$ cat src/rtl/control_multi_if.sv
// Control bundle between the multicycle sequencer and the MIPS datapath:
// IR opcode and memory handshake in, every mux select and write enable out.
interface control_multi_if;
    logic [5:0] opcode;
    logic       mem_ready;
    logic       PCWrite;
    logic       PCWriteCond;
    logic       PCWriteCondNE;
    logic       IorD;
    logic       MemRead;
    logic       MemWrite;
    logic       MemtoReg;
    logic       IRWrite;
    logic       RegDst;
    logic       RegWrite;
    logic       ALUSrcA;
    logic [1:0] ALUSrcB;
    logic [1:0] ALUOp;
    logic [1:0] PCSource;
    logic       illegal_op;
    logic [3:0] state;

    modport master (
        input  opcode, mem_ready,
        output PCWrite, PCWriteCond, PCWriteCondNE, IorD, MemRead, MemWrite,
               MemtoReg, IRWrite, RegDst, RegWrite, ALUSrcA, ALUSrcB, ALUOp,
               PCSource, illegal_op, state
    );

    modport slave (
        output opcode, mem_ready,
        input  PCWrite, PCWriteCond, PCWriteCondNE, IorD, MemRead, MemWrite,
               MemtoReg, IRWrite, RegDst, RegWrite, ALUSrcA, ALUSrcB, ALUOp,
               PCSource, illegal_op, state
    );
endinterface

$ cat src/rtl/control_multi.sv
// Multicycle MIPS control FSM: sequences fetch/decode/execute/memory/writeback
// over a shared memory and single ALU, stretching memory states on mem_ready.
module control_multi #(
    parameter bit WAIT_EN = 1'b1
) (
    input  logic               clk,
    input  logic               reset,
    control_multi_if.master    bus
);

    typedef enum logic [3:0] {
        FETCH  = 4'd0,
        DECODE = 4'd1,
        MEMADR = 4'd2,
        MEMRD  = 4'd3,
        MEMWB  = 4'd4,
        MEMWR  = 4'd5,
        REX    = 4'd6,
        RWB    = 4'd7,
        BEQ    = 4'd8,
        BNE    = 4'd9,
        JUMP   = 4'd10,
        ADDIEX = 4'd11,
        ADDIWB = 4'd12
    } state_t;

    state_t     state_q;
    state_t     state_d;
    logic       rdy;
    logic       pc_write;
    logic       pc_write_cond;
    logic       pc_write_cond_ne;
    logic       mem_write;
    logic       reg_write;
    logic       ir_write;
    logic       illegal;

    assign rdy = bus.mem_ready | ~WAIT_EN;

    always_ff @(posedge clk) begin
        if (reset) state_q <= FETCH;
        else       state_q <= state_d;
    end

    // Encodings 13-15 fall into the default arm: all outputs low, back to FETCH.
    always_comb begin
        state_d          = FETCH;
        pc_write         = 1'b0;
        pc_write_cond    = 1'b0;
        pc_write_cond_ne = 1'b0;
        mem_write        = 1'b0;
        reg_write        = 1'b0;
        ir_write         = 1'b0;
        illegal          = 1'b0;
        bus.IorD         = 1'b0;
        bus.MemRead      = 1'b0;
        bus.MemtoReg     = 1'b0;
        bus.RegDst       = 1'b0;
        bus.ALUSrcA      = 1'b0;
        bus.ALUSrcB      = 2'b00;
        bus.ALUOp        = 2'b00;
        bus.PCSource     = 2'b00;
        case (state_q)
            FETCH: begin
                bus.MemRead = 1'b1;
                bus.ALUSrcB = 2'b01;
                ir_write    = rdy;
                pc_write    = rdy;
                state_d     = rdy ? DECODE : FETCH;
            end
            DECODE: begin
                bus.ALUSrcB = 2'b11;
                case (bus.opcode)
                    6'h00:        state_d = REX;
                    6'h23, 6'h2b: state_d = MEMADR;
                    6'h04:        state_d = BEQ;
                    6'h05:        state_d = BNE;
                    6'h02:        state_d = JUMP;
                    6'h08:        state_d = ADDIEX;
                    default: begin
                        state_d = FETCH;
                        illegal = 1'b1;
                    end
                endcase
            end
            MEMADR: begin
                bus.ALUSrcA = 1'b1;
                bus.ALUSrcB = 2'b10;
                state_d     = (bus.opcode == 6'h2b) ? MEMWR : MEMRD;
            end
            MEMRD: begin
                bus.MemRead = 1'b1;
                bus.IorD    = 1'b1;
                state_d     = rdy ? MEMWB : MEMRD;
            end
            MEMWB: begin
                reg_write    = 1'b1;
                bus.MemtoReg = 1'b1;
            end
            // The strobe stays up for the whole wait; memory commits on the rdy cycle.
            MEMWR: begin
                mem_write = 1'b1;
                bus.IorD  = 1'b1;
                state_d   = rdy ? FETCH : MEMWR;
            end
            REX: begin
                bus.ALUSrcA = 1'b1;
                bus.ALUOp   = 2'b10;
                state_d     = RWB;
            end
            RWB: begin
                reg_write  = 1'b1;
                bus.RegDst = 1'b1;
            end
            BEQ: begin
                bus.ALUSrcA   = 1'b1;
                bus.ALUOp     = 2'b01;
                bus.PCSource  = 2'b01;
                pc_write_cond = 1'b1;
            end
            BNE: begin
                bus.ALUSrcA      = 1'b1;
                bus.ALUOp        = 2'b01;
                bus.PCSource     = 2'b01;
                pc_write_cond_ne = 1'b1;
            end
            JUMP: begin
                pc_write     = 1'b1;
                bus.PCSource = 2'b10;
            end
            ADDIEX: begin
                bus.ALUSrcA = 1'b1;
                bus.ALUSrcB = 2'b10;
                state_d     = ADDIWB;
            end
            ADDIWB: begin
                reg_write = 1'b1;
            end
            default: state_d = FETCH;
        endcase
    end

    // State-changing strobes are masked while reset is held so nothing commits.
    assign bus.PCWrite       = pc_write & ~reset;
    assign bus.PCWriteCond   = pc_write_cond & ~reset;
    assign bus.PCWriteCondNE = pc_write_cond_ne & ~reset;
    assign bus.MemWrite      = mem_write & ~reset;
    assign bus.RegWrite      = reg_write & ~reset;
    assign bus.IRWrite       = ir_write & ~reset;
    assign bus.illegal_op    = illegal & ~reset;
    assign bus.state         = state_q;

endmodule

$ cat src/flat_wrapper.sv
// flat-port wrapper written by rule: the top's interface ports become plain ports
module control_multi_flat 
#(
    parameter bit WAIT_EN = 1'b1
)
  (clk, reset, bus_opcode, bus_mem_ready, bus_PCWrite, bus_PCWriteCond, bus_PCWriteCondNE, bus_IorD, bus_MemRead, bus_MemWrite, bus_MemtoReg, bus_IRWrite, bus_RegDst, bus_RegWrite, bus_ALUSrcA, bus_ALUSrcB, bus_ALUOp, bus_PCSource, bus_illegal_op, bus_state);
  control_multi_if bus_i ();
  input  logic clk;
  input  logic reset;
  input wire logic [$bits(bus_i.opcode)-1:0] bus_opcode;
  input wire logic [$bits(bus_i.mem_ready)-1:0] bus_mem_ready;
  output wire logic [$bits(bus_i.PCWrite)-1:0] bus_PCWrite;
  output wire logic [$bits(bus_i.PCWriteCond)-1:0] bus_PCWriteCond;
  output wire logic [$bits(bus_i.PCWriteCondNE)-1:0] bus_PCWriteCondNE;
  output wire logic [$bits(bus_i.IorD)-1:0] bus_IorD;
  output wire logic [$bits(bus_i.MemRead)-1:0] bus_MemRead;
  output wire logic [$bits(bus_i.MemWrite)-1:0] bus_MemWrite;
  output wire logic [$bits(bus_i.MemtoReg)-1:0] bus_MemtoReg;
  output wire logic [$bits(bus_i.IRWrite)-1:0] bus_IRWrite;
  output wire logic [$bits(bus_i.RegDst)-1:0] bus_RegDst;
  output wire logic [$bits(bus_i.RegWrite)-1:0] bus_RegWrite;
  output wire logic [$bits(bus_i.ALUSrcA)-1:0] bus_ALUSrcA;
  output wire logic [$bits(bus_i.ALUSrcB)-1:0] bus_ALUSrcB;
  output wire logic [$bits(bus_i.ALUOp)-1:0] bus_ALUOp;
  output wire logic [$bits(bus_i.PCSource)-1:0] bus_PCSource;
  output wire logic [$bits(bus_i.illegal_op)-1:0] bus_illegal_op;
  output wire logic [$bits(bus_i.state)-1:0] bus_state;
  assign bus_i.opcode = bus_opcode;
  assign bus_i.mem_ready = bus_mem_ready;
  assign bus_PCWrite = bus_i.PCWrite;
  assign bus_PCWriteCond = bus_i.PCWriteCond;
  assign bus_PCWriteCondNE = bus_i.PCWriteCondNE;
  assign bus_IorD = bus_i.IorD;
  assign bus_MemRead = bus_i.MemRead;
  assign bus_MemWrite = bus_i.MemWrite;
  assign bus_MemtoReg = bus_i.MemtoReg;
  assign bus_IRWrite = bus_i.IRWrite;
  assign bus_RegDst = bus_i.RegDst;
  assign bus_RegWrite = bus_i.RegWrite;
  assign bus_ALUSrcA = bus_i.ALUSrcA;
  assign bus_ALUSrcB = bus_i.ALUSrcB;
  assign bus_ALUOp = bus_i.ALUOp;
  assign bus_PCSource = bus_i.PCSource;
  assign bus_illegal_op = bus_i.illegal_op;
  assign bus_state = bus_i.state;
  control_multi #(.WAIT_EN(WAIT_EN)) u_core (.clk(clk), .reset(reset), .bus(bus_i));
endmodule
$ cat config.mk
export PLATFORM = asap7
export DESIGN_NAME = control_multi_flat
export DESIGN_NICKNAME = d
export VERILOG_FILES = /design/src/rtl/control_multi_if.sv /design/src/rtl/control_multi.sv /design/src/flat_wrapper.sv
export SDC_FILE = /design/constraint.sdc
export NUM_CORES = 1
export LEC_CHECK = 0
export ABC_AREA = 1
export BUFFER_PORTS_ARGS = -buffer_cell BUFx2_ASAP7_75t_R
export CORE_MARGIN = 1.2
export CORE_UTILIZATION = 51
export CORNER = WC
export CTS_BUF_LIST = BUFx4_ASAP7_75t_R BUFx8_ASAP7_75t_R
export CTS_CLUSTER_DIAMETER = 15
export DETAILED_ROUTE_END_ITERATION = 10
export HOLD_SLACK_MARGIN = 10.0
export PLACE_DENSITY = 0.83
export SYNTH_ARGS = -nofsm -noshare
export SYNTH_HDL_FRONTEND = slang
export SYNTH_SLANG_ARGS = --single-unit
$ cat constraint.sdc
# times in ps, capacitances in fF
create_clock -name clk -period 400 [get_ports clk]
set_input_delay 80 -clock clk [delete_from_list [all_inputs] [get_ports clk]]
set_output_delay 80 -clock clk [all_outputs]
set_load 2 [all_outputs]
$ cat asap7_excerpts/config.mk
# Some lines of asap7/config.mk
# A value set with ?= is a default, which the design's own settings replace.
export DONT_USE_CELLS          = *x1p*_ASAP7* *xp*_ASAP7*
export DONT_USE_CELLS          += SDF* ICG*
export IO_PLACER_H             ?= M4
export IO_PLACER_V             ?= M5
export MIN_ROUTING_LAYER       ?= M2
export MIN_CLK_ROUTING_LAYER   ?= M4
export MAX_ROUTING_LAYER       ?= M7
$ cat asap7_excerpts/tech.lef
# Some lines of asap7/lef/asap7_tech_1x_201209.lef
LAYER M2
  TYPE ROUTING ;
  DIRECTION HORIZONTAL ;
  WIDTH 0.018 ;
  PITCH 0.045 0.036 ;
END M2
LAYER M3
  TYPE ROUTING ;
  DIRECTION VERTICAL ;
  PITCH 0.036 ;
  WIDTH 0.018 ;
END M3
LAYER M4
  TYPE ROUTING ;
  DIRECTION HORIZONTAL ;
  PITCH 0.048 ;
  WIDTH 0.024 ;
END M4
LAYER M5
  TYPE ROUTING ;
  DIRECTION VERTICAL ;
  PITCH 0.048 ;
  WIDTH 0.024 ;
END M5
LAYER M6
  TYPE ROUTING ;
  DIRECTION HORIZONTAL ;
  PITCH 0.064 ;
  WIDTH 0.032 ;
END M6
LAYER M7
  TYPE ROUTING ;
  DIRECTION VERTICAL ;
  PITCH 0.064 ;
  WIDTH 0.032 ;
  TYPE ROUTING ;
  DIRECTION VERTICAL ;
END M7
# Some lines of asap7/lef/asap7sc7p5t_28_R_1x_220121a.lef
SITE asap7sc7p5t
  CLASS CORE ;
  SIZE 0.054 BY 0.270 ;
END asap7sc7p5t
$ cat asap7_excerpts/setRC.tcl
# Some lines of asap7/setRC.tcl
# Resistance in kohm and capacitance in fF, per um of wire. Final timing uses extracted values instead.
set_layer_rc -layer M2 -resistance 4.62311E-02 -capacitance 1.84542E-01
set_layer_rc -layer M3 -resistance 3.63251E-02 -capacitance 1.53955E-01
set_layer_rc -layer M4 -resistance 2.03083E-02 -capacitance 1.89434E-01
set_layer_rc -layer M5 -resistance 1.93005E-02 -capacitance 1.71593E-01
set_layer_rc -layer M6 -resistance 1.18619E-02 -capacitance 1.76146E-01
set_layer_rc -layer M7 -resistance 1.25311E-02 -capacitance 1.47030E-01
set_wire_rc -signal -resistance 3.23151E-02 -capacitance 1.73323E-01
set_wire_rc -clock -resistance 5.13971E-02 -capacitance 1.44549E-01
$ cat asap7_excerpts/cells.lib
/* Parts of the Liberty data used for synthesis and timing (excerpt, values as in the source). It
   holds, for a selection of cell families, the type with the most total area after synthesis (run
   1). Some cells of the worst setup path after synthesis (run 1) are included. Delay tables are
   given for some arcs of that path, cut to the rows and columns near its slews and loads. The other
   tables are samples, cut to their first index points. Units and nominal conditions, the same in
   each file, are given once. Other cells, attributes and tables are omitted. */
/* asap7/lib/NLDM/asap7sc7p5t_AO_RVT_SS_nldm_211120.lib.gz */
library (asap7sc7p5t_AO_RVT_SS_nldm_211120) {
  delay_model : table_lookup;
  capacitive_load_unit (1,ff);
  leakage_power_unit : "1pW";
  time_unit : "1ps";
  voltage_unit : "1V";
  nom_temperature : 100;
  nom_voltage : 0.63;
  operating_conditions (PVT_0P63V_100C) {
    process : 1;
    temperature : 100;
    voltage : 0.63;
  }
  cell (AOI21x1_ASAP7_75t_R) {
    area : 0.11664;
    leakage_power () {
      value : 1808.77;
    }
    pin (Y) {
      direction : output;
      function : "(!A1 * !B) + (!A2 * !B)";
    }
    pin (A1) {
      direction : input;
      capacitance : 1.02945;
    }
    pin (A2) {
      direction : input;
      capacitance : 0.885352;
    }
    pin (B) {
      direction : input;
      capacitance : 1.06635;
    }
  }
}
/* asap7/lib/NLDM/asap7sc7p5t_INVBUF_RVT_SS_nldm_220122.lib.gz */
library (asap7sc7p5t_INVBUF_RVT_SS_nldm_211120) {
  lu_table_template (delay_template_7x7_x1) {
    variable_1 : input_net_transition;
    variable_2 : total_output_net_capacitance;
  }
  cell (INVx3_ASAP7_75t_R) {
    area : 0.0729;
    pin (Y) {
      direction : output;
      function : "!A";
      timing () {
        related_pin : "A";
        timing_sense : negative_unate;
        timing_type : combinational;
        cell_rise (delay_template_7x7_x1) {
          index_1 ("20, 40, 80");
          index_2 ("1.44, 2.88, 5.76");
          values ( \
            "12.6526, 16.4988, 22.6516", \
            "16.6741, 22.0196, 30.0672", \
            "21.7425, 29.1648, 40.5314" \
          );
        }
      }
    }
    pin (A) {
      direction : input;
      capacitance : 1.64217;
    }
  }
}
/* asap7/lib/NLDM/asap7sc7p5t_SEQ_RVT_SS_nldm_220123.lib */
library (asap7sc7p5t_SEQ_RVT_SS_nldm_220123) {
  lu_table_template (delay_template_7x7) {
    variable_1 : input_net_transition;
    variable_2 : total_output_net_capacitance;
  }
  cell (DFFHQNx1_ASAP7_75t_R) {
    area : 0.2916;
    leakage_power () {
      value : 3148.24;
    }
    pin (QN) {
      direction : output;
      function : "IQN";
      timing () {
        related_pin : "CLK";
        timing_sense : non_unate;
        timing_type : rising_edge;
        cell_fall (delay_template_7x7) {
          index_1 ("5, 10");
          index_2 ("2.88, 5.76");
          values ( \
            "90.3294, 109.369", \
            "92.1511, 111.196" \
          );
        }
      }
    }
    pin (CLK) {
      direction : input;
      capacitance : 0.446638;
    }
    pin (D) {
      direction : input;
      capacitance : 0.524726;
    }
    ff (IQN,IQNN) {
      clocked_on : "CLK";
      next_state : "!D";
    }
  }
}
/* asap7/lib/NLDM/asap7sc7p5t_SIMPLE_RVT_SS_nldm_211120.lib.gz */
library (asap7sc7p5t_SIMPLE_RVT_SS_nldm_211120) {
  lu_table_template (delay_template_7x7_x1) {
    variable_1 : input_net_transition;
    variable_2 : total_output_net_capacitance;
  }
  power_lut_template (power_template_7x7_x1) {
    variable_1 : input_transition_time;
    variable_2 : total_output_net_capacitance;
  }
  cell (AND2x2_ASAP7_75t_R) {
    area : 0.08748;
    pin (Y) {
      direction : output;
      function : "(A * B)";
      timing () {
        related_pin : "B";
        timing_sense : positive_unate;
        timing_type : combinational;
        cell_fall (delay_template_7x7_x1) {
          index_1 ("5, 10, 20");
          index_2 ("1.44, 2.88, 5.76");
          values ( \
            "28.4799, 33.1928, 41.1152", \
            "30.1334, 34.8366, 42.7967", \
            "33.7086, 38.4094, 46.3877" \
          );
        }
      }
    }
    pin (A) {
      direction : input;
      capacitance : 0.447496;
    }
    pin (B) {
      direction : input;
      capacitance : 0.490388;
    }
  }
  cell (NAND3x1_ASAP7_75t_R) {
    area : 0.16038;
    leakage_power () {
      value : 1108.92;
    }
    pin (Y) {
      direction : output;
      function : "(!A) + (!B) + (!C)";
    }
    pin (A) {
      direction : input;
      capacitance : 1.2053;
    }
    pin (B) {
      direction : input;
      capacitance : 1.17111;
    }
    pin (C) {
      direction : input;
      capacitance : 1.11928;
    }
  }
  cell (NOR2x1_ASAP7_75t_R) {
    area : 0.08748;
    leakage_power () {
      value : 1352.53;
    }
    pin (Y) {
      direction : output;
      function : "(!A * !B)";
      timing () {
        related_pin : "A";
        timing_sense : negative_unate;
        timing_type : combinational;
        cell_fall (delay_template_7x7_x1) {
          index_1 ("20, 40, 80");
          index_2 ("0.72, 1.44, 2.88");
          values ( \
            "17.4058, 21.118, 28.2535", \
            "23.6587, 28.3449, 35.9602", \
            "32.5823, 38.8807, 49.1963" \
          );
        }
      }
      internal_power () {
        related_pin : "B";
        rise_power (power_template_7x7_x1) {
          index_1 ("5, 10, 20");
          index_2 ("0.72, 1.44, 2.88");
          values ( \
            "0.179063, 0.181669, 0.1831", \
            "0.174262, 0.177388, 0.180003", \
            "0.170389, 0.172932, 0.176836" \
          );
        }
      }
    }
    pin (A) {
      direction : input;
      capacitance : 0.940205;
    }
    pin (B) {
      direction : input;
      capacitance : 0.955654;
    }
  }
}
## The excerpt's cells in the synthesized netlist (run 1)

Instances and area:

| library cell | count | total area (um^2) |
|---|---|---|
| NOR2x1 | 20 | 1.750 |
| DFFHQNx1 | 4 | 1.166 |
| AOI21x1 | 9 | 1.050 |
| NAND3x1 | 6 | 0.962 |
| AND2x2 | 6 | 0.525 |
| INVx3 | 3 | 0.219 |
| types not in the excerpt (15) | 51 | 4.447 |
| total | 99 | 10.119 |

## Worst setup path after synthesis (run 1), arc by arc

OpenSTA, ideal clock, no wires.

- Kind: register -> output
- Launch clock arrival: 0.0 ps

Arc by arc:

| library cell | arc | transitions | slew at the input (ps) | fanout | output load (fF) | arc delay (ps) | arrival at the output (ps) |
|---|---|---|---|---|---|---|---|
| DFFHQNx1 | CLK to QN | rise to fall | 0.0 | 5 | 4.91 | 102.0 | 102.0 |
| INVx3 | A to Y | fall to rise | 73.8 | 3 | 4.84 | 35.4 | 137.4 |
| NOR2x2 | B to Y | rise to fall | 42.7 | 5 | 2.99 | 27.0 | 164.4 |
| NAND2x1 | B to Y | fall to rise | 41.0 | 2 | 2.02 | 33.7 | 198.0 |
| INVx2 | A to Y | rise to fall | 40.4 | 5 | 4.94 | 29.1 | 227.2 |
| NAND2x1 | B to Y | fall to rise | 32.2 | 1 | 0.91 | 22.5 | 249.6 |
| NOR2x1 | A to Y | rise to fall | 33.2 | 1 | 0.49 | 20.1 | 269.8 |
| AND2x2 | B to Y | fall to fall | 18.2 | 1 | 2.00 | 34.9 | 304.7 |

- Arrival: 304.7 ps
- Data required time: 320.0 ps
- Slack: 15.3 ps

==> results of run 1 <==
[metrics by stage]
stage / instances / utilization (%) / cell area (um2) / TNS (ps)
4_1_cts: 186 / 92.3 / 16.3 / -373
3_5_place_dp: 167 / 77.3 / 13.7 / 0
3_3_place_gp: 167 / 77.3 / 13.7 / 0
2_1_floorplan: 99 / - / 10.1 / 0
[what timing repair did]
| action | 4_1_cts |
|---|---|
| setup buffers | 16 |
| hold buffers | 0 |
| pin swaps | 8 |
| setup endpoints to repair | 13 |
| gates cloned | 0 |
| gates resized for setup | 35 |
[cells by family after synthesis]
group / Yosys count / share of synthesized area, %
AOI/OAI and AO/OA: 19 / 20.3
buffers and inverters: 20 / 12.4
DFF: 4 / 11.5
and+or+nand+nor: 56 / 55.8
==> key figures, run 1 <==
Clocking
  – Cts bufs inserted: 3
  – Root Buffer Master: BUFx4
  – H-tree depth: 1
  – Clock Tree Buf Depth: 2
  – Clock sink count: 4

Logic synthesis
  – Commonest cells post-synth: 20 x NOR2x1, 12 x INVx1, 10 x NAND2x1, 9 x AOI21x1
  – Post-synthesis register bit count: 4
  – Dominant cell by count in the synthesized netlist: NOR2x1
  – Ys flop type: DFFHQNx1
  – Synth Warn #: 1
  – Yosys top cell by area: NOR2x1
  – Synth Area per Inst: 0.102 um2
  – Synthesized cell area: 10.1 um2
  – Synth Instances: 99
  – Sequential share of the synthesized area: 11.5%
  – Synth area leaders: NOR2x1 17%, DFFHQNx1 12%, AOI21x1 10%, NAND3x1 9.5%, NAND2x1 8.6%
  – Post-synth net total: 108
  – Async SR Flop Fraction: 0%
  – Share of the synthesized area in the top cell type: 17.3%
  – Number of distinct library cells after synthesis: 21

Run status
  – Status: did not finish
  – Error msg: [ERROR DPL-0038] Utilization greater than 100%, impossible to legalize
  – Failing step: 5_1_grt

Timing
  – GRT worst endpoint: bus_illegal_op
  – WEP type: primary output

Die
  – IO Count: 31
  – Row cnt: 15
  – Initial core utilization: 57.1%
  – Chip height: 6.85 um
  – DIE WIDTH: 6.85 um

Placed design
  – GP Congestion: 0.532
  – Pre-CTS setup slack: 6.47 ps
  – Post-detail-place hpwl: 204 um
  – IO buf count: 30

Global routing
  – Largest net degree at the start of global routing: 9
==> inputs of run 2 (changes only) <==
--- a/config.mk
+++ b/config.mk
@@ -7,14 +7,11 @@
 export LEC_CHECK = 0
 export ABC_AREA = 1
 export BUFFER_PORTS_ARGS = -buffer_cell BUFx2_ASAP7_75t_R
-export CORE_MARGIN = 1.2
-export CORE_UTILIZATION = 51
+export CORE_AREA = 1.2 1.2 9.3 9.5
 export CORNER = WC
-export CTS_BUF_LIST = BUFx4_ASAP7_75t_R BUFx8_ASAP7_75t_R
-export CTS_CLUSTER_DIAMETER = 15
 export DETAILED_ROUTE_END_ITERATION = 10
-export HOLD_SLACK_MARGIN = 10.0
-export PLACE_DENSITY = 0.83
+export DIE_AREA = 0 0 10.5 10.7
+export PLACE_DENSITY_LB_ADDON = 0.15
 export SYNTH_ARGS = -nofsm -noshare
 export SYNTH_HDL_FRONTEND = slang
 export SYNTH_SLANG_ARGS = --single-unit
==> run 2 against run 1 <==
Net effect: the flow now finishes, with violations (negative setup slack); synthesized area is the same; synthesized cell count is the same.
==> key figures, run 2 <==
Timing
  – Setup TNS: -223 ps
  – Final hold vios: 0
  – Max Slew Vio Count: 0
  – Worst setup margin: -26.6 ps
  – Slew @ Worst Pin: 98.2 ps
  – Clock skew: 1.69 ps
  – Minimum clock period: 427 ps
  – RSZ-0062 raised after global routing: yes
  – Final worst-path cycle share: 107%
  – Slew Limit Headroom: 69.3%
  – WHS: 110 ps
  – Final number of setup-violating endpoints: 13
  – F_max: 2.34 GHz

Critical path
  – Worst R2R Setup Slack: -15 ps
  – WS Path Type: flop to output pin
  – WP data required: 320 ps
  – Crit. End Element: output pin
  – Max FO, Critical Path: 6
  – RR Startpoint: u_core.bus.state[2]$_SDFF_PP0_
  – Arr. time, crit path: 347 ps
  – Worst Reg2Reg Path Length in Cells: 10
  – RR Endpoint: u_core.bus.state[0]$_SDFF_PP0_
  – Startpoint types: flop

Cells and area
  – Nets: 179
  – Post-layout instance area: 18.2 um2
  – Most frequent cells in the layout: 50 x BUFx2, 19 x NOR2x1, 12 x BUFx3, 10 x BUFx6f
  – Area of the multi-input gates: 8.14 um2
  – Seq. cell area: 1.17 um2
  – Commonest non-fill, non-tap cell in the layout: BUFx2
  – Ant diodes: 0
  – Fin cells: 228
  – Layout cell share with drive strength beyond 1: 59.5%
  – Layout area overhead: 79.4%
  – Filler instances: 357
  – Max reg flops: 4

Logic synthesis
  – Sequential share of the synthesized area: 11.5%
  – Synth Warn #: 1
  – Dominant cell by count in the synthesized netlist: NOR2x1
  – Synth area leaders: NOR2x1 17%, DFFHQNx1 12%, AOI21x1 10%, NAND3x1 9.5%, NAND2x1 8.6%
  – Share of the synthesized area in the top cell type: 17.3%
  – Post-synthesis register bit count: 4
  – Ys flop type: DFFHQNx1
  – Number of distinct library cells after synthesis: 21
  – Xor/xnor share of the synthesized area: 0%
  – Adder-cell share of the synthesized area: 0%
  – Yosys top cell by area: NOR2x1
  – Synthesized cell area: 10.1 um2
  – Commonest cells post-synth: 20 x NOR2x1, 12 x INVx1, 10 x NAND2x1, 9 x AOI21x1
  – Post-synthesis simple-gate area fraction: 55.8%
  – Synth Area per Inst: 0.102 um2
  – Async SR Flop Fraction: 0%
  – Largest family of logic cells by synthesized area: simple AND/OR/NAND/NOR gates
  – Post-synth net total: 108
  – Synth Instances: 99
  – Compound-Gate Fraction of Synth Area: 20.3%

Job
  – MaxCap Viol Count: 0

Run status
  – Status: finished with violations
  – Failing checks: negative setup slack

Die
  – CORE AREA: 65.2 um2
  – DIE WIDTH: 10.5 um
  – Initial core utilization: 15.5%
  – Row cnt: 30
  – Chip height: 10.7 um
  – IO Count: 31
  – Die ar.: 112 um2

Pwr
  – Power per cell area: 2240 nW/um2
  – Switching share of power: 35.4%
  – Pleak: 297 nW
  – Design Power: 0.0407 mW
  – Max VDD drop: 0.455 mV
  – Internal: 0.0260 mW
  – Clk pwr share: 23.1%
  – Flop pwr share: 25.8%
  – Comb power frac: 51.1%
  – Sw Pwr: 0.0144 mW

Global routing
  – Largest net degree at the start of global routing: 9
  – Total global routing overflow: 0
  – Vias in the first global route: 981
  – Global-route wire length before repair: 446 um
  – GR Util All Layers: 3.08%

Placed design
  – Post-detail-place hpwl: 243 um
  – Placement Cell Area: 14.7 um2
  – Cell count after placement: 199
  – IO buf count: 30
  – GP Congestion: 0.534

Route
  – Initial DRC Count: 19
  – Wire per inst: 1.19 um
  – Pre-Repair DR Iteration Count: 2
  – Vias per inst: 4.35
  – Vias: 992
  – Routed wire length: 272 um
  – DRC violations left: 0
  – Antenna viol nets, final: 0

Worst hold path
  – Hold depth: 4
  – Hold Path End: u_core.bus.state[2]$_SDFF_PP0_
  – Hold WC Path Type: input port to flop
  – Min-Delay Startpoint: bus_mem_ready

Clocking
  – H-tree depth: 1
  – Root Buffer Master: BUFx2
  – CTS clk-pin slew, worst paths: 14 ps
  – Clock Tree Buf Depth: 2
  – CTS tree: built
  – Cts bufs inserted: 3
  – Clock sink count: 4
  – Worst-Skew Late Latency: 50 ps
  – Hold bufs inserted after CTS: 0
-- run 2: cell counts after synthesis --
No cell type changed its count.
-- run 2: how the worst max path moves through the flow --
stage,from,to,slack [ps],depth (start not counted)
2_1_floorplan,u_core.bus.state[1]$_SDFF_PP0_,bus_illegal_op,15,7
3_3_place_gp,u_core.bus.state[1]$_SDFF_PP0_,bus_illegal_op,2,8
3_5_place_dp,u_core.bus.state[1]$_SDFF_PP0_,bus_illegal_op,5,8
4_1_cts,u_core.bus.state[0]$_SDFF_PP0_,bus_ALUSrcA,-30,5
5_1_grt,u_core.bus.state[0]$_SDFF_PP0_,bus_ALUSrcA,-42,5
6_report,u_core.bus.state[2]$_SDFF_PP0_,bus_ALUSrcA,-27,6
-- run 2: area by class of cell --
cell class / count / share of cell area (%)
Multi-Input combinational cell: 75 / 44.8
Timing Repair Buffer: 69 / 32.7
Tap cell: 60 / 9.64
Sequential cell: 4 / 6.43
Inverter: 17 / 5.22
Clock buffer: 3 / 1.20
-- run 2: cell families after synthesis --
group / Yosys count
compound gates: 19
buf+inv: 20
simple gates: 56
flops: 4
-- run 2: power groups by stage --
stage	Sequential [mW]	Combinational, mW	Clock [mW]
3_5_place_dp	0.0108	0.0163	0
5_1_grt	0.0105	0.0219	0.0103
4_1_cts	0.0105	0.0190	0.00956
6_report	0.0105	0.0208	0.00941
3_3_place_gp	0.0108	0.0163	0
2_1_floorplan	0.0106	0.0109	0
-- run 2: per-stage QoR --
stage                     utilization (%)  worst slack (ps)
after floorplan                         -              15.3
after global placement               22.5              1.54
after detailed placement             22.5              5.09
after CTS                            25.4             -29.9
after global routing                 27.9             -42.2
final                                27.9             -26.6
-- run 2: timing repair --
item / CTS / global route
setup endpoints to repair: 9 / 13
pin swaps: 8 / 10
setup buffers: 14 / 13
gates resized for setup: 20 / 18
-- run 2: critical path, cell delays in order (launching register included) --
cell and delay, ps:
DFFHQNx1 103, BUFx3 48, NOR2x2 28, NAND2x2 23
NAND2x1 18, OR3x1 44, BUFx3 31
-- run 2: metal layers --
| metal | wire length (um) | track usage [%] | vias up |
|---|---|---|---|
| M1 | - | - | 449 |
| M2 | 117 | 7.04 | 491 |
| M3 | 125 | 6.05 | 42 |
| M4 | 21 | 0.753 | 10 |
| M5 | 7 | 1.02 | 0 |
| M6 | 0 | 0 | 0 |
| M7 | 0 | 0 | - |
No activity file was read; power rests on OpenSTA's default activity.
==> inputs of run 3 (changes only) <==
--- a/config.mk
+++ b/config.mk
@@ -6,7 +6,7 @@
 export NUM_CORES = 1
 export LEC_CHECK = 0
 export ABC_AREA = 1
-export BUFFER_PORTS_ARGS = -buffer_cell BUFx2_ASAP7_75t_R
+export BUFFER_PORTS_ARGS = -buffer_cell BUFx4_ASAP7_75t_R
 export CORE_AREA = 1.2 1.2 9.3 9.5
 export CORNER = WC
 export DETAILED_ROUTE_END_ITERATION = 10
==> run 3 against run 2 <==
Net effect: the run still ends with negative setup slack unresolved; sequential share of layout area fell by 0.23 points; cell area rose by 5.1%; global-route usage rose by 0.050 points; largest power group unchanged; sequential cell count did not move.
==> key figures, run 3 (synthesis results as in run 2) <==
Timing
  – Slew Limit Headroom: 70.7%
  – RSZ-0062 raised after global routing: yes
  – Final hold vios: 0
  – Final number of setup-violating endpoints: 11
  – Worst setup margin: -34.7 ps
  – Clock skew: 1.80 ps
  – Max Slew Vio Count: 0
  – Minimum clock period: 435 ps
  – F_max: 2.30 GHz
  – Final worst-path cycle share: 109%
  – Setup TNS: -255 ps
  – Slew @ Worst Pin: 93.6 ps

Critical path
  – Startpoint types: flop
  – WS Path Type: flop to output pin
  – WP data required: 320 ps
  – Max FO, Critical Path: 4
  – Arr. time, crit path: 355 ps
  – Crit. End Element: output pin

Pwr
  – Design Power: 0.0425 mW
  – Max VDD drop: 0.480 mV
  – Power per cell area: 2230 nW/um2
  – Pleak: 343 nW

Cells and area
  – Layout cell share with drive strength beyond 1: 61.3%
  – Filler instances: 346
  – End-of-flow core utilization: 29.3%
  – Most frequent cells in the layout: 29 x BUFx2, 18 x NOR2x1, 18 x BUFx4, 13 x BUFx6f, 10 x BUFx3
  – Commonest non-fill, non-tap cell in the layout: BUFx2
  – Area of the multi-input gates: 8.24 um2
  – Fin cells: 228
  – Nets: 179
  – Layout area overhead: 88.5%
  – Max reg flops: 4
  – Ant diodes: 0
  – Post-layout instance area: 19.1 um2
  – Seq. cell area: 1.18 um2

Clocking
  – Worst-Skew Late Latency: 50 ps
  – Clock sink count: 4
  – Cts bufs inserted: 3
  – H-tree depth: 1
  – Root Buffer Master: BUFx2
  – Clock Tree Buf Depth: 2
  – CTS clk-pin slew, worst paths: 14 ps
  – Hold bufs inserted after CTS: 0
  – CTS tree: built

Route
  – M3 WL: 131 um
  – Antenna viol nets, final: 0
  – Vias: 991
  – M4 Wirelength: 21 um
  – Routed wire length: 274 um
  – Vias per inst: 4.35
  – Initial DRC Count: 8
  – DRC violations left: 0
  – Wire per inst: 1.20 um
  – Pre-Repair DR Iteration Count: 2
  – Highest Signal Layer: M5
  – M2 wire length: 113 um

Run status
  – Status: finished with violations
  – Failing checks: negative setup slack

Die
  – Chip height: 10.7 um
  – Row cnt: 30
  – DIE WIDTH: 10.5 um
  – CORE AREA: 65.2 um2
  – IO Count: 31
  – Initial core utilization: 15.5%
  – Die ar.: 112 um2

Global routing
  – GR Util All Layers: 3.13%
  – Vias in the first global route: 998
  – Total global routing overflow: 0
  – Largest net degree at the start of global routing: 7
  – Global-route wire length before repair: 453 um

Worst hold path
  – Hold WC Path Type: input port to flop

Placed design
  – Placement Cell Area: 16.0 um2
  – IO buf count: 30
  – Cell count after placement: 205
  – Post-detail-place hpwl: 246 um
  – GP Congestion: 0.526

Job
  – MaxCap Viol Count: 0
==> run 3: changes by cell type in the layout (fill, tap and decap cells not counted), moves of 2 or more <==
cell / before / now
BUFx6f: 10 / 13
BUFx4f: 0 / 2
BUFx2: 50 / 29
BUFx4: 0 / 18
BUFx3: 12 / 10
==> run 3: area by class of cell <==
type / count / area share [%]
clock buffer: 3 / 1.15
sequential: 4 / 6.19
inverter: 17 / 4.97
timing repair buffer: 69 / 35.3
tap: 60 / 9.17
multi-input combinational: 75 / 43.2
==> run 3: worst paths after layout <==
check	from	to	slack, ps	cells after the start
hold / removal	bus_mem_ready	u_core.bus.state[2]$_SDFF_PP0_	116	4
setup reg to reg	u_core.bus.state[2]$_SDFF_PP0_	u_core.bus.state[2]$_SDFF_PP0_	34	8
hold reg to reg	u_core.bus.state[3]$_SDFF_PP0_	u_core.bus.state[3]$_SDFF_PP0_	186	5
setup / recovery	u_core.bus.state[1]$_SDFF_PP0_	bus_IorD	-35	6
==> run 3: power by group <==
part | switching (mW) | internal [mW]
logic | 0.0104 | 0.0118
registers | 0.000596 | 0.00992
clock network | 0.00352 | 0.00586
total | 0.0145 | 0.0276
==> run 3: metal layers <==
layer | track usage [%] | up-vias
M7 | 0 | -
M6 | 0 | 0
M3 | 6.27 | 36
M2 | 6.79 | 495
M1 | - | 450
M4 | 0.933 | 10
M5 | 1.14 | 0
==> run 3: worst max-delay path: stages (launching register included) <==
cell      delay, ps
DFFHQNx1        110
INVx3            28
NOR2x2           23
BUFx3            37
AND2x2           32
AO21x1           32
BUFx4            41
==> run 3: timing repair <==
action	4_1_cts	5_1_grt
endpoints found under the setup margin	14	16
pin swaps	13	8
setup buffers	15	5
gates resized for setup	31	18
==> run 3: through the flow <==
step                      hold slack [ps]  worst slack, ps
final                                 116            -34.7
after global routing                  120            -45.1
after CTS                             117            -35.3
after detailed placement              171             6.54
after global placement                170             3.13
after floorplan                       122             15.3
==> inputs of run 4 (changes only) <==
--- a/config.mk
+++ b/config.mk
@@ -7,11 +7,12 @@
 export LEC_CHECK = 0
 export ABC_AREA = 1
 export BUFFER_PORTS_ARGS = -buffer_cell BUFx4_ASAP7_75t_R
-export CORE_AREA = 1.2 1.2 9.3 9.5
+export CORE_AREA = 1 1 9.1 9.3
 export CORNER = WC
 export DETAILED_ROUTE_END_ITERATION = 10
-export DIE_AREA = 0 0 10.5 10.7
+export DIE_AREA = 0 0 10.1 10.3
 export PLACE_DENSITY_LB_ADDON = 0.15
+export RECOVER_POWER = 100
 export SYNTH_ARGS = -nofsm -noshare
 export SYNTH_HDL_FRONTEND = slang
 export SYNTH_SLANG_ARGS = --single-unit
==> run 4 against run 3 <==
Net effect: the flow still finishes with violations (negative setup slack); register-to-register slack improved by 30 ps; sequential power fell by 4%; sequential cell count did not move; clock skew rose by 0.33 ps; total power fell by 1.9%; first-iteration DRC count fell by 88%.
==> key figures, run 4 (synthesis results as in run 2) <==
Clocking
  – Cts bufs inserted: 3
  – H-tree depth: 1
  – Hold bufs inserted after CTS: 0
  – Worst-Skew Late Latency: 50 ps
  – Clock Tree Buf Depth: 2
  – Root Buffer Master: BUFx2
  – CTS clk-pin slew, worst paths: 14 ps
  – CTS tree: built
  – Clock sink count: 4

Die
  – Initial core utilization: 15.5%
  – Die ar.: 104 um2
  – DIE WIDTH: 10.1 um
  – CORE AREA: 65.2 um2
  – IO Count: 31
  – Chip height: 10.3 um
  – Row cnt: 30

Critical path
  – RR Endpoint: u_core.bus.state[2]$_SDFF_PP0_
  – WP data required: 320 ps
  – WS Path Type: flop to output pin
  – CP Cell Sequence: BUFx6f, INVx4, NOR2x2, NAND2x2, INVx2, NAND2x1, NOR2x1, AND2x2, BUFx6f
  – Max FO, Critical Path: 5
  – Worst R2R Setup Slack: 64 ps
  – Cell with the largest stage delay on the worst path: DFFHQNx1
  – Worst Reg2Reg Path Length in Cells: 8
  – CP most frequent cell: BUFx6f
  – Startpoint types: flop
  – Slowest stage delay, CP: 78 ps
  – Critical path destination: bus_illegal_op
  – Crit. End Element: output pin
  – Arr. time, crit path: 336 ps
  – Critical path origin: u_core.bus.state[1]$_SDFF_PP0_
  – RR Startpoint: u_core.bus.state[3]$_SDFF_PP0_

Route
  – Pre-Repair DR Iteration Count: 2
  – Vias per inst: 4.35
  – Vias: 949
  – Wire per inst: 1.24 um
  – Initial DRC Count: 1
  – DRC violations left: 0
  – Routed wire length: 270 um
  – Antenna viol nets, final: 0

Placed design
  – Post-detail-place hpwl: 240 um
  – IO buf count: 30
  – Pre-CTS setup slack: -2.04 ps
  – GP Congestion: 0.498
  – Cell count after placement: 203
  – Placement Cell Area: 16.0 um2

Global routing
  – Most Crowded Layer GR: M2
  – GR Util All Layers: 3.31%
  – Largest net degree at the start of global routing: 9
  – Vias in the first global route: 978
  – Global-route wire length before repair: 440 um
  – M2 global-route usage: 7.47%
  – M3 usage: 6.47%
  – Total global routing overflow: 0
  – Grt M4 use: 0.637%

Pwr
  – Switching share of power: 34.5%
  – Power per cell area: 2310 nW/um2
  – Flop pwr share: 24.2%
  – Max VDD drop: 0.496 mV
  – Pleak: 313 nW
  – Comb power frac: 53.3%
  – Clk pwr share: 22.5%
  – Internal: 0.0270 mW
  – Sw Pwr: 0.0144 mW

Timing
  – Worst setup margin: -16.2 ps
  – F_max: 2.40 GHz
  – Slew @ Worst Pin: 97.0 ps
  – Final worst-path cycle share: 104%
  – Clock skew: 2.13 ps
  – Final number of setup-violating endpoints: 8
  – Minimum clock period: 416 ps
  – RSZ-0062 raised after global routing: yes
  – Max Slew Vio Count: 0
  – Final hold vios: 0
  – Slew Limit Headroom: 69.7%

Cells and area
  – Layout cell share with drive strength beyond 1: 55.7%
  – Area of the multi-input gates: 7.99 um2
  – Nets: 169
  – Post-layout instance area: 18.1 um2
  – Filler instances: 342
  – Max reg flops: 4
  – Fin cells: 218
  – End-of-flow core utilization: 27.7%
  – Ant diodes: 0
  – Seq. cell area: 1.17 um2
  – Most frequent cells in the layout: 21 x BUFx2, 21 x BUFx4, 18 x NOR2x1, 12 x BUFx6f, 10 x INVx1
  – Layout area overhead: 78.7%

Run status
  – Status: finished with violations
  – Failing checks: negative setup slack

Job
  – MaxCap Viol Count: 0

Worst hold path
  – Hold WC Path Type: input port to flop
-- run 4: changes by cell type in the layout (fill, tap and decap cells not counted), moves of 2 or more --
cell	delta
AND3x1	+2
BUFx2	-8
BUFx4	+3
BUFx3	-5
INVx3	-3
-- run 4: worst min-delay path by stage --
stage / from / cells after the start / to
4_1_cts: bus_mem_ready / 4 / u_core.bus.state[2]$_SDFF_PP0_
3_3_place_gp: bus_opcode[1] / 5 / u_core.bus.state[0]$_SDFF_PP0_
2_1_floorplan: bus_mem_ready / 3 / u_core.bus.state[2]$_SDFF_PP0_
6_report: bus_opcode[1] / 5 / u_core.bus.state[0]$_SDFF_PP0_
3_5_place_dp: bus_mem_ready / 4 / u_core.bus.state[2]$_SDFF_PP0_
5_1_grt: bus_opcode[1] / 5 / u_core.bus.state[0]$_SDFF_PP0_
-- run 4: timing repair --
item	in CTS	in global routing
pin swaps	10	8
gates resized for setup	20	13
setup buffers	8	4
endpoints found under the setup margin	12	12
-- run 4: layout make-up --
cell class	count	share of cell area (%)
multi-input combinational	75	44.2
timing repair buffer	59	33.1
tap	60	9.68
sequential	4	6.45
inverter	17	5.32
clock buffer	3	1.21
-- run 4: layer usage --
metal	up-vias	routed length, um
M7	-	0
M6	0	0
M5	0	8
M4	9	20
M3	36	127
M2	474	113
M1	430	-
-- run 4: power by group through the flow --
stage	sequential [mW]	clock, mW	combinational [mW]
floorplan	0.0106	0	0.0109
global placement	0.0107	0	0.0185
detailed placement	0.0107	0	0.0185
CTS	0.0101	0.00944	0.0215
global route	0.0101	0.00991	0.0233
finish	0.0101	0.00938	0.0222
-- run 4: per-stage QoR --
stage / TNS (ps) / total power, mW / hold WS [ps]
2_1_floorplan: 0 / 0.0215 / 122
3_3_place_gp: -1.93 / 0.0292 / 171
3_5_place_dp: -2.04 / 0.0292 / 171
4_1_cts: -94.0 / 0.0410 / 117
5_1_grt: -181 / 0.0433 / 120
6_report: -67.4 / 0.0417 / 116
-- run 4: critical path: cells and delay by family (launching register included) --
family        cells  cell delay, ps
buf+inv           4              95
flops             1              78
simple gates      5             111
